<file path="config.mk">
export PLATFORM = ihp-sg13g2
export DESIGN_NAME = ps2_keyboard_fifo
export DESIGN_NICKNAME = d
export VERILOG_FILES = /design/src/rtl/ps2_keyboard_fifo.sv
export SDC_FILE = /design/constraint.sdc
export NUM_CORES = 1
export LEC_CHECK = 0
export BUFFER_PORTS_ARGS = -buffer_cell sg13g2_buf_2
export CORE_MARGIN = 30
export CORE_UTILIZATION = 29
export CTS_CLUSTER_DIAMETER = 50
export CTS_CLUSTER_SIZE = 8
export DETAILED_ROUTE_END_ITERATION = 10
export GPL_TIMING_DRIVEN = 0
export PLACE_DENSITY = 0.44
export SLEW_MARGIN = 20
export SYNTH_ARGS = -nofsm -noshare
export SYNTH_HDL_FRONTEND = slang
export SYNTH_SLANG_ARGS = --single-unit
</file>
<file path="constraint.sdc">
create_clock -name clk -period 2 [get_ports clk]
set_clock_uncertainty 0.05 [all_clocks]
set_input_delay 0.2 -clock clk [delete_from_list [all_inputs] [get_ports clk]]
set_output_delay 0.2 -clock clk [all_outputs]
set_load 0.01 [all_outputs]
</file>
<file path="src/rtl/ps2_keyboard_fifo.sv">
// PS/2 keyboard receiver: filters ps2c, deframes 11-bit frames, folds E0/F0 prefixes
// into ext/brk flags and queues key events in a small FIFO read through a status/data port.
module ps2_keyboard_fifo #(
   parameter int FIFO_DEPTH     = 8,
   parameter int FILTER_LEN     = 8,
   parameter int TIMEOUT_CYCLES = 50000
) (
   input  logic        clk,
   input  logic        rst,
   input  logic        ps2d,
   input  logic        ps2c,
   input  logic        ack,
   output logic [15:0] dout
);

   localparam int PW = $clog2(FIFO_DEPTH);
   localparam int CW = PW + 1;
   localparam int TW = $clog2(TIMEOUT_CYCLES + 1);

   typedef enum logic [1:0] {IDLE = 2'd0, DATA = 2'd1, CHECK = 2'd2} state_t;

   state_t                  state;
   state_t                  state_nx;
   logic [1:0]              c_sync;
   logic [1:0]              d_sync;
   logic [FILTER_LEN-1:0]   filter;
   logic                    filt_clk;
   logic                    fall_edge;
   logic [9:0]              shreg;
   logic [3:0]              bit_cnt;
   logic [TW-1:0]           tmo_cnt;
   logic                    ext;
   logic                    brk;
   logic                    err;
   logic                    ovf;
   logic                    ack_q;
   logic [9:0]              mem [FIFO_DEPTH];
   logic [PW-1:0]           rd_ptr;
   logic [PW-1:0]           wr_ptr;
   logic [CW-1:0]           count;
   logic                    frame_ok;
   logic                    frame_err;
   logic                    push;
   logic                    pop;
   logic                    ack_rise;
   logic                    full;
   logic                    do_write;
   logic [7:0]              code;

   // Two-flop synchronisers followed by the ps2c glitch filter.
   always_ff @(posedge clk) begin
      if (rst) begin
         c_sync    <= 2'b11;
         d_sync    <= 2'b11;
         filter    <= '1;
         filt_clk  <= 1'b1;
         fall_edge <= 1'b0;
      end else begin
         c_sync    <= {c_sync[0], ps2c};
         d_sync    <= {d_sync[0], ps2d};
         filter    <= {filter[FILTER_LEN-2:0], c_sync[1]};
         fall_edge <= filt_clk & ~(|filter);
         if (&filter)
            filt_clk <= 1'b1;
         else if (~(|filter))
            filt_clk <= 1'b0;
      end
   end

   always_ff @(posedge clk) begin
      if (rst)
         state <= IDLE;
      else
         state <= state_nx;
   end

   always_comb begin
      state_nx = state;
      case (state)
         IDLE:    if (fall_edge && !d_sync[1]) state_nx = DATA;
         DATA: begin
            if (fall_edge && bit_cnt == 4'd9)
               state_nx = CHECK;
            else if (!fall_edge && tmo_cnt == TW'(TIMEOUT_CYCLES - 1))
               state_nx = IDLE;
         end
         CHECK:   state_nx = IDLE;
         default: state_nx = IDLE;
      endcase
   end

   // shreg holds {stop, parity, data[7:0]} once ten bits have been shifted in.
   assign code = shreg[7:0];

   always_comb begin
      frame_ok  = 1'b0;
      frame_err = 1'b0;
      push      = 1'b0;
      if (state == CHECK) begin
         frame_ok  = (^shreg[8:0]) & shreg[9];
         frame_err = ~frame_ok;
         push      = frame_ok && code != 8'hE0 && code != 8'hF0;
      end
   end

   always_ff @(posedge clk) begin
      if (rst) begin
         shreg   <= '0;
         bit_cnt <= '0;
         tmo_cnt <= '0;
      end else if (state == DATA) begin
         if (fall_edge) begin
            shreg   <= {d_sync[1], shreg[9:1]};
            bit_cnt <= bit_cnt + 4'd1;
            tmo_cnt <= '0;
         end else begin
            tmo_cnt <= tmo_cnt + 1'b1;
         end
      end else begin
         bit_cnt <= '0;
         tmo_cnt <= '0;
      end
   end

   assign ack_rise = ack & ~ack_q;
   assign full     = (count == CW'(FIFO_DEPTH));
   assign pop      = ack_rise & (count != '0);
   assign do_write = push & (~full | pop);

   // A new error or overflow in the same cycle as an ack edge stays visible.
   always_ff @(posedge clk) begin
      if (rst) begin
         ack_q <= 1'b0;
         ext   <= 1'b0;
         brk   <= 1'b0;
         err   <= 1'b0;
         ovf   <= 1'b0;
      end else begin
         ack_q <= ack;
         if (frame_err)
            err <= 1'b1;
         else if (ack_rise)
            err <= 1'b0;
         if (push && full && !pop)
            ovf <= 1'b1;
         else if (ack_rise)
            ovf <= 1'b0;
         if (frame_err || push) begin
            ext <= 1'b0;
            brk <= 1'b0;
         end else if (frame_ok) begin
            if (code == 8'hE0) ext <= 1'b1;
            if (code == 8'hF0) brk <= 1'b1;
         end
      end
   end

   always_ff @(posedge clk) begin
      if (rst) begin
         rd_ptr <= '0;
         wr_ptr <= '0;
         count  <= '0;
      end else begin
         if (do_write) wr_ptr <= wr_ptr + 1'b1;
         if (pop)      rd_ptr <= rd_ptr + 1'b1;
         if (do_write && !pop)
            count <= count + 1'b1;
         else if (!do_write && pop)
            count <= count - 1'b1;
      end
   end

   always_ff @(posedge clk) begin
      if (do_write)
         mem[wr_ptr] <= {ext, brk, code};
   end

   always_comb begin
      dout = 16'h0000;
      if (ack) begin
         if (count != '0)
            dout = {6'b0, mem[rd_ptr]};
      end else begin
         dout = {8'h00, 4'(count), err, ovf, full, (count != '0)};
      end
   end

endmodule

</file>
==> results of run 1 <==
-- per-layer routing --
metal,part of all wire,up-vias
Metal1,-,2471
Metal2,0.52,2044
Metal3,0.46,50
Metal4,0.015,0
Metal5,0,-
-- state kept, by name (all words and copies together), names as in the netlist, named ones only --
name / cells
wr_ptr: 3
ext: 1
ovf: 1
shreg: 10
fall_edge: 1
brk: 1
tmo_cnt: 16
filt_clk: 1
bit_cnt: 4
err: 1
c_sync: 2
d_sync: 2
state: 2
rd_ptr: 3
filter: 8
mem: 80
count: 4
ack_q: 1
-- placed cells by master, fill, tap and decap left out, drive strengths merged, types with 16 or more instances in the layout --
cell and n:
a21oi 30, dfrbpq 144, mux4 20, mux2 89, o21ai 16, tiehi 144, inv 30, nor2 37
nand2 37, xnor2 18, buf 155
-- cells by family after synthesis --
kind of cell	after synthesis	synth area share
buf+inv	68	0.0468
mux	109	0.191
other cells	2	0.00117
xor+xnor	31	0.0362
compound gates	50	0.0376
flops	144	0.567
simple gates	164	0.120
-- worst paths after layout --
check | endpoint | startpoint | cells after the start | slack [ns]
max | mem[2][5]$_DFFE_PP_ | shreg[7]$_SDFFE_PP0P_ | 10 | 0.14
max reg2reg | mem[2][5]$_DFFE_PP_ | shreg[7]$_SDFFE_PP0P_ | 10 | 0.14
min | ack_q$_SDFF_PP0_ | ack | 3 | 0.04
min reg2reg | fall_edge$_SDFF_PP0_ | filt_clk$_SDFFE_PP1N_ | 2 | 0.22
-- critical path, delay by kind of cell, from the launching register on --
family	cells	cell delay (ns)
muxes	2	0.40
xor gates and xnor gates	3	0.46
and+or+nand+nor	1	0.19
buffers and inverters	4	0.42
DFF	1	0.21
-- where the power goes --
group          internal [uW]  switching (uW)
clock                   2390            1060
sequential              3950            27.5
combinational            357             370
total                   6700            1450
-- area by class of cell --
cell class / instances / area, sq um / share of cell area
Clock buffer: 49 / 1500 / 0.0955
Tie cell: 150 / 1090 / 0.0691
Sequential cell: 144 / 7060 / 0.448
Timing Repair Buffer: 55 / 602 / 0.0383
Clock inverter: 16 / 87.1 / 0.00553
Buffer: 53 / 532 / 0.0338
Multi-Input combinational cell: 354 / 4800 / 0.305
Inverter: 14 / 76.2 / 0.00484
-- stage by stage --
stage	instances	setup TNS, ns
after floorplan	716	0
after global placement	729	0
after detailed placement	764	-12.90
after CTS	832	0
after global routing	835	0
final	835	0
-- what timing repair did --
action	in CTS	in global routing
setup buffers	2	3
resized for setup	35	12
hold buffers	2	0
endpoints found under the hold margin	2	0
pin swaps	3	4
endpoints found under the setup margin	73	66
==> impl_metrics.csv, run 1 <==
group,metric,value,unit
run_status,status,"complete, but fails checks",
run_status,violations,"max-fanout violations",
worst_setup_path,arrival,2.06,ns
global_routing,grt_pass1_vias,5019,
timing,drv_fanout,1,
finish,nNetsFinal,826,
finish,antenna_cells,0,
synthesis,ys_seq_area_frac,0.567,
synthesis,ys_top_cells_by_count,"dfrbpq_1 (144), mux2_1 (88), buf_1 (39), nand2_1 (37), nor2_1 (37)",
worst_setup_path,worstPathCellList,"xnor2_1 > xnor2_1 > xnor2_1 > mux2_2 > buf_8 > buf_2 > or4_1 > buf_8 > buf_4 > mux2_1",
global_routing,grt-ovfl-total,0,
worst_setup_path,start_kind,"register",
timing,rsz0062_at_grt,"false",
finish,area_delta_synth_final,26.6,%
cts,cts.sinks,144,
route,wl_metal3,11500,um
worst_setup_path,worst_setup_path_end_kind,"register",
die,core_area,42100,sq um
die,dieHeight,267,um
route,dr.first_iter.drc_count,143,
hold_path,hold_class,"in -> reg",
timing,timing_hold_violations_final,0,
finish,fill_cells,2620,
route,num_vias,4565,
worst_setup_path,worst-path-max-fanout,8,
power_and_ir_drop,p_per_area,518,nW/um^2
power_and_ir_drop,irDropWorstVdd,4.82,mV
global_routing,use_metal2,0.111,
route,routed_wl,24800,um
route,first_pass_iters,4,
route,drc_errors,0,
job,max-cap-violations,0,
finish,layout-drive-gt1-share,0.128,
cts,cts_max_path_buffers,3,
synthesis,yosysMostFrequentCell,"dfrbpq_1",
timing,slew_violations,0,
place,place_ws,-0.298,ns
timing,worst_pin_slew,0.371,ns
cts,insertion_delay,0.37,ns
timing,period_needed,1.86,ns
power_and_ir_drop,power,8150,uW
synthesis,yosys_warnings,1,
timing,finalSetupViolCount,0,
global_routing,grtUsagemetal3,0.0820,
cts,cts_root_buffer,"buf_8",
die,dieArea,71300,sq um
route,drt-vias-per-instance,5.47,
timing,slew_headroom,0.852,
place,placed_area,13900,sq um
synthesis,synth_seq_cells,144,
route,wl_metal2,12900,um
place,port_buffers,13,
synthesis,ys_top_cells_by_area,"dfrbpq_1 (57%), mux2_1 (13%), mux4_1 (6.1%)",
synthesis,synth_top_area_share,0.567,
die,io_pins,21,
route,antenna_left,0,
place,dpl.hpwl,18800,um
timing,max_freq,539,MHz
timing,whs,0.0444,ns
die,rows,54,
global_routing,use_metal4,0.000477,
route,wl_per_cell,29.7,um
global_routing,top_usage_layer,"Metal2",
synthesis,synthesis.area,12400,sq um
synthesis,netlist_instances,568,
cts,htree_levels,5,
global_routing,grt_max_degree,17,
synthesis,synth_top_area_cell,"dfrbpq_1",
synthesis,synthFlopType,"dfrbpq_1",
cts,tritoncts,"built",
power_and_ir_drop,p_leak,1.74,uW
synthesis,avgSynthCellArea,21.9,sq um
worst_setup_path,critPathMaxStageDelay,0.26,ns
synthesis,synth_cell_types,33,
worst_setup_path,timing_worst_setup_path_type,"reg -> reg",
route,metal4WireLength,384,um
die,die_x,267,um
worst_setup_path,crit_top_cell,"xnor2_1",
die,nWellTaps,0,
global_routing,gr-usage-all-layers,0.0476,
cts,clkTransAtPathRegs,0.03,ns
timing,fin_ws,0.144,ns
finish,fin_util,0.374,
cts,cts_buffers,49,
place,gp_congestion,0.479,
global_routing,antenna_found_initial,0,
die,initial_core_util,0.295,
global_routing,grt_pass1_wl,38000,um
timing,fin_crit_sh,0.928,
worst_setup_path,critical_path_required,2.20,ns
finish,final_cell_area,15700,sq um
worst_setup_path,critPathSlowestCell,"mux2_2",
Note: power is estimated with default switching activity, not from simulation.
==> run 2: changes to the inputs <==
Settings changed: PLACE_DENSITY 0.44 to 0.46.
Clock period 2 ns to 1.6 ns, I/O delays scaled along.
==> impl_metrics.csv, run 2 (synthesis gave the netlist of run 1 again) <==
group,metric,value,unit
route,drt-vias-per-instance,5.44,
finish,reg.largest.list,"mem (80), tmo_cnt (16), shreg (10)",
die,io_pins,21,
job,max-cap-violations,0,
cts,cts_max_path_buffers,3,
cts,cts_buffers,49,
worst_setup_path,arrival,1.83,ns
route,topRoutingLayerUsed,"Metal5",
worst_setup_path,critical_path_required,1.79,ns
route,wl_per_cell,29.7,um
finish,nNetsFinal,867,
finish,area_delta_synth_final,36.8,%
global_routing,grt-ovfl-total,0,
route,antenna_left,0,
route,metal4WireLength,624,um
worst_setup_path,regToRegSetupSlack,-0.04,ns
finish,layout-drive-gt1-share,0.175,
worst_setup_path,timing_worst_setup_path_type,"reg -> reg",
run_status,status,"complete, but fails checks",
die,initial_core_util,0.295,
global_routing,grt_pass1_vias,5166,
place,gp_congestion,0.477,
route,num_vias,4768,
timing,slew_violations,0,
timing,max_freq,609,MHz
cts,cts.sinks,144,
finish,antenna_cells,0,
route,first_pass_iters,4,
finish,fin_util,0.404,
timing,worst_pin_slew,0.225,ns
timing,fin_ws,-0.0421,ns
finish,regMostFlops,"mem",
die,dieArea,71300,sq um
timing,finalSetupViolCount,71,
cts,tritoncts,"built",
die,core_area,42100,sq um
timing,timing_hold_violations_final,0,
cts,clkTransAtPathRegs,0.03,ns
run_status,violations,"max-fanout violations, negative setup slack",
power_and_ir_drop,p_leak,1.69,uW
timing,period_needed,1.64,ns
place,port_buffers,13,
finish,mostFrequentLayoutCells,"tiehi (144), dfrbpq_1 (134), mux2_1 (87)",
timing,whs,0.0291,ns
die,rows,54,
route,wl_metal2,13900,um
power_and_ir_drop,irDropWorstVdd,10.7,mV
worst_setup_path,worst-path-max-fanout,8,
timing,fin_crit_sh,1.03,
finish,fill_cells,2551,
route,drc_errors,0,
global_routing,grt_pass1_wl,39100,um
timing,drv_fanout,1,
worst_setup_path,reg2regPathDepth,11,
die,die_x,267,um
worst_setup_path,r2r-end,"mem[5][7]$_DFFE_PP_",
place,dpl.hpwl,18800,um
die,nWellTaps,0,
timing,rsz0062_at_grt,"true",
cts,insertion_delay,0.37,ns
hold_path,holdPathEnd,"ovf$_SDFFE_PP0P_",
die,dieHeight,267,um
route,routed_wl,26000,um
hold_path,hold_class,"in -> reg",
hold_path,worstHoldPathCells,3,
cts,htree_levels,5,
worst_setup_path,worst_setup_path_end_kind,"register",
global_routing,grt_max_degree,17,
finish,instances_no_fill,876,
power_and_ir_drop,power,10500,uW
cts,cts_root_buffer,"buf_8",
timing,slew_headroom,0.910,
place,dp_cells,764,
worst_setup_path,start_kind,"register",
hold_path,hp-start,"ack",
finish,largest_reg_flops,80,
route,dr.first_iter.drc_count,203,
route,wl_metal3,11500,um
global_routing,antenna_found_initial,0,
power_and_ir_drop,p_per_area,614,nW/um^2
worst_setup_path,r2r-start,"shreg[0]$_SDFFE_PP0P_",
finish,final_common_cell,"tiehi",
global_routing,gr-usage-all-layers,0.0489,
run 2: layer usage:
layer | GRT usage | up-vias
Metal1 | - | 2550
Metal2 | 0.118 | 2147
Metal3 | 0.0797 | 69
Metal4 | 0.00167 | 2
Metal5 | 0 | -
run 2: cell type report:
class                           instances  area [sq um]  area share
Sequential cell                       144          7070       0.416
Multi-Input combinational cell        354          4860       0.286
Timing Repair Buffer                   99          1720       0.101
Clock buffer                           49          1500      0.0884
Tie cell                              150          1090      0.0640
Buffer                                 50           608      0.0357
Clock inverter                         16          87.1     0.00512
Inverter                               14          76.2     0.00448
run 2: where the power goes:
group | switching (uW) | internal (uW)
clock | 1300 | 2990
combinational | 523 | 665
sequential | 31.3 | 4940
run 2: worst max-delay path, cell delays in order (launching register included):
cell and delay [ns]:
dfrbpq_2 0.20, buf_2 0.09, buf_8 0.08, xor2_1 0.14, nand4_1 0.13, mux2_2 0.18
buf_8 0.09, buf_16 0.07, nor4_2 0.11, buf_8 0.13, buf_16 0.08, mux2_1 0.17
run 2: worst max path at each step:
stage,start,end,slack [ns],depth (start not counted)
global placement,register,dout[7],-0.35,6
floorplan,shreg[7]$_SDFFE_PP0P_,mem[1][4]$_DFFE_PP_,0.15,8
CTS,register,dout[7],-0.09,8
finish,shreg[0]$_SDFFE_PP0P_,mem[5][7]$_DFFE_PP_,-0.04,11
global route,register,dout[7],-0.14,7
detailed placement,shreg[0]$_SDFFE_PP0P_,mem[6][3]$_DFFE_PP_,-0.67,11
run 2: timing repair:
action,in CTS,in global routing
setup endpoints to repair,92,92
hold buffers,3,0
endpoints found under the hold margin,3,0
pin swaps,21,18
setup buffers,40,16
gates resized for setup,110,27
run 2: metrics by stage:
| step | TNS (ns) | worst slack (ns) | cell area (sq um) |
|---|---|---|---|
| after floorplan | 0 | 0.150 | 13500 |
| after global placement | -3.30 | -0.349 | 13600 |
| after detailed placement | -41.36 | -0.672 | 13900 |
| after CTS | -1.30 | -0.0933 | 16700 |
| after global routing | -7.33 | -0.140 | 17000 |
| final | -1.55 | -0.0421 | 17000 |
==> run 3: changes to the inputs <==
--- a/config.mk
+++ b/config.mk
@@ -14,2 +14,3 @@
 export GPL_TIMING_DRIVEN = 0
+export MAX_ROUTING_LAYER = Metal4
 export PLACE_DENSITY = 0.46
--- a/constraint.sdc
+++ b/constraint.sdc
@@ -4,2 +4,2 @@
 set_output_delay 0.16 -clock clk [all_outputs]
-set_load 0.01 [all_outputs]
+set_load 0.1 [all_outputs]
==> impl_metrics.csv, run 3 (synthesis gave the netlist of run 1 again) <==
group,metric,value,unit
power_and_ir_drop,power,10800,uW
finish,antenna_cells,0,
route,antenna_left,0,
worst_setup_path,r2r-start,"shreg[2]$_SDFFE_PP0P_",
worst_setup_path,critical_path.top_delay_family,"buffers and inverters",
cts,insertion_delay,0.37,ns
cts,clkTransAtPathRegs,0.03,ns
timing,drv_fanout,1,
run_status,status,"complete, but fails checks",
finish,fin_util,0.406,
finish,mostFrequentLayoutCells,"tiehi (144), dfrbpq_1 (135), mux2_1 (87)",
route,wl_metal2,13700,um
route,dr.first_iter.drc_count,149,
worst_setup_path,worst-path-max-fanout,7,
timing,slew_violations,0,
timing,finalSetupViolCount,68,
global_routing,grt_pass1_vias,5021,
worst_setup_path,regToRegSetupSlack,-0.08,ns
place,gp_congestion,0.572,
timing,fin_ws,-0.0900,ns
power_and_ir_drop,p_leak,1.70,uW
worst_setup_path,worstSetupPathDepth,9,
cts,cts_buffers,49,
finish,area_delta_synth_final,37.5,%
worst_setup_path,crit_top_cell,"buf_8",
worst_setup_path,crit_buf_inv,5,
cts,cts.sinks,144,
run_status,violations,"max-fanout violations, negative setup slack",
route,metal4WireLength,253,um
route,first_pass_iters,5,
place,port_buffers,13,
timing,worst_pin_slew,0.226,ns
die,dieHeight,267,um
worst_setup_path,critPathMaxStageDelay,0.20,ns
hold_path,hp-start,"rst",
power_and_ir_drop,p_per_area,631,nW/um^2
die,die_x,267,um
finish,regMostFlops,"mem",
route,wl_per_cell,28.0,um
worst_setup_path,timing_worst_setup_path_type,"reg -> out",
finish,layout-drive-gt1-share,0.182,
job,max-cap-violations,0,
worst_setup_path,critPathSlowestCell,"dfrbpq_2",
timing,tns,-2.37,ns
die,nWellTaps,0,
route,wl_metal3,10700,um
worst_setup_path,start_kind,"register",
cts,cts_root_buffer,"buf_8",
route,drt-vias-per-instance,5.34,
hold_path,worstHoldPathCells,3,
finish,nNetsFinal,871,
timing,fin_crit_sh,1.06,
cts,tritoncts,"built",
die,initial_core_util,0.295,
die,core_area,42100,sq um
global_routing,grt_pass1_wl,37100,um
cts,htree_levels,5,
worst_setup_path,critical_path_required,1.39,ns
place,dpl.hpwl,17800,um
finish,fill_cells,2505,
global_routing,grt_max_degree,17,
timing,whs,0.0656,ns
worst_setup_path,worst_setup_path_end_kind,"output pin",
hold_path,hold_class,"in -> reg",
cts,cts_max_path_buffers,3,
timing,timing_hold_violations_final,0,
die,rows,54,
finish,largest_reg_flops,80,
route,drc_errors,0,
worst_setup_path,arrival,1.48,ns
global_routing,antenna_found_initial,0,
global_routing,gr-usage-all-layers,0.0635,
die,io_pins,21,
timing,max_freq,592,MHz
global_routing,grt-ovfl-total,0,
route,num_vias,4695,
timing,slew_headroom,0.910,
timing,period_needed,1.69,ns
worst_setup_path,r2r-end,"mem[7][7]$_DFFE_PP_",
timing,rsz0062_at_grt,"true",
route,routed_wl,24700,um
die,dieArea,71300,sq um
worst_setup_path,reg2regPathDepth,13,
worst_setup_path,worstPathCellList,"buf_8 > buf_16 > buf_4 > buf_8 > mux4_1 > nor2b_1 > a21oi_1 > o21ai_1 > buf_8",
power_and_ir_drop,irDropWorstVdd,13.5,mV
hold_path,holdPathEnd,"state[0]$_SDFFE_PP0P_",
finish,final_common_cell,"tiehi",
finish,reg.largest.list,"mem (80), tmo_cnt (16), shreg (10)",
==> run 3: cell count changes in the layout (fill, tap and decap cells not counted), moves of 2 or more <==
| cell | previous run | this run |
|---|---|---|
| buf_2 | 21 | 12 |
| nor2_1 | 36 | 34 |
| nor2_2 | 1 | 3 |
| buf_1 | 74 | 79 |
| nor2b_2 | 3 | 6 |
| nor2b_1 | 11 | 8 |
| buf_8 | 54 | 69 |
| a21oi_1 | 23 | 20 |
| buf_16 | 36 | 31 |
| a21oi_2 | 7 | 10 |
==> run 3: how the worst max path moves through the flow <==
stage,start,end,slack [ns]
floorplan,register,dout[2],-0.01
global placement,ack,mem[1][6]$_DFFE_PP_,-0.04
detailed placement,count[0]$_SDFFE_PP0P_,mem[7][4]$_DFFE_PP_,-0.71
CTS,register,dout[2],-0.12
global route,register,dout[2],-0.19
finish,register,dout[5],-0.09
==> run 3: final cells by class <==
class	count	area, sq um	share of cell area
tie	150	1090	0.0637
multi-input combinational	354	4900	0.286
clock buffer	49	1500	0.0880
clock inverter	16	87.1	0.00509
buffer	49	568	0.0332
sequential	144	7070	0.413
timing repair buffer	104	1810	0.106
inverter	14	76.2	0.00446
==> run 3: worst reg2reg max path, stage delays in order, from the launching register on <==
cell and delay (ns):
dfrbpq_2 0.18, buf_1 0.07, buf_2 0.08, nor3_2 0.12, nand4_1 0.20, nand4_1 0.10, mux2_2 0.14, buf_8 0.08
buf_16 0.07, buf_8 0.06, or3_1 0.08, buf_8 0.09, buf_16 0.08, mux2_1 0.16
==> run 3: timing repair <==
item                                   4_1_cts  5_1_grt
setup endpoints to repair                   95       94
gates resized for setup                    122       30
setup buffers                               35       21
pin swaps                                   21       18
hold buffers                                 2        0
endpoints found under the hold margin        2        0
==> run 3: per-stage QoR <==
step	cells	setup slack, ns	cell area [sq um]
after floorplan	716	-0.0101	13600
after global placement	729	-0.0415	13700
after detailed placement	764	-0.714	13900
after CTS	864	-0.123	16800
after global routing	880	-0.191	17100
final	880	-0.0900	17100
==> run 3: power by group <==
group	switching, uW	internal (uW)
Sequential	59.7	4940
Combinational	750	729
Clock	1320	2990
Total	2130	8660
==> run 3: layer usage <==
metal / part of all wire / GRT usage
Metal4: 0.010 / 0.00107
Metal3: 0.43 / 0.0747
Metal2: 0.56 / 0.112
Metal5: 0 / -
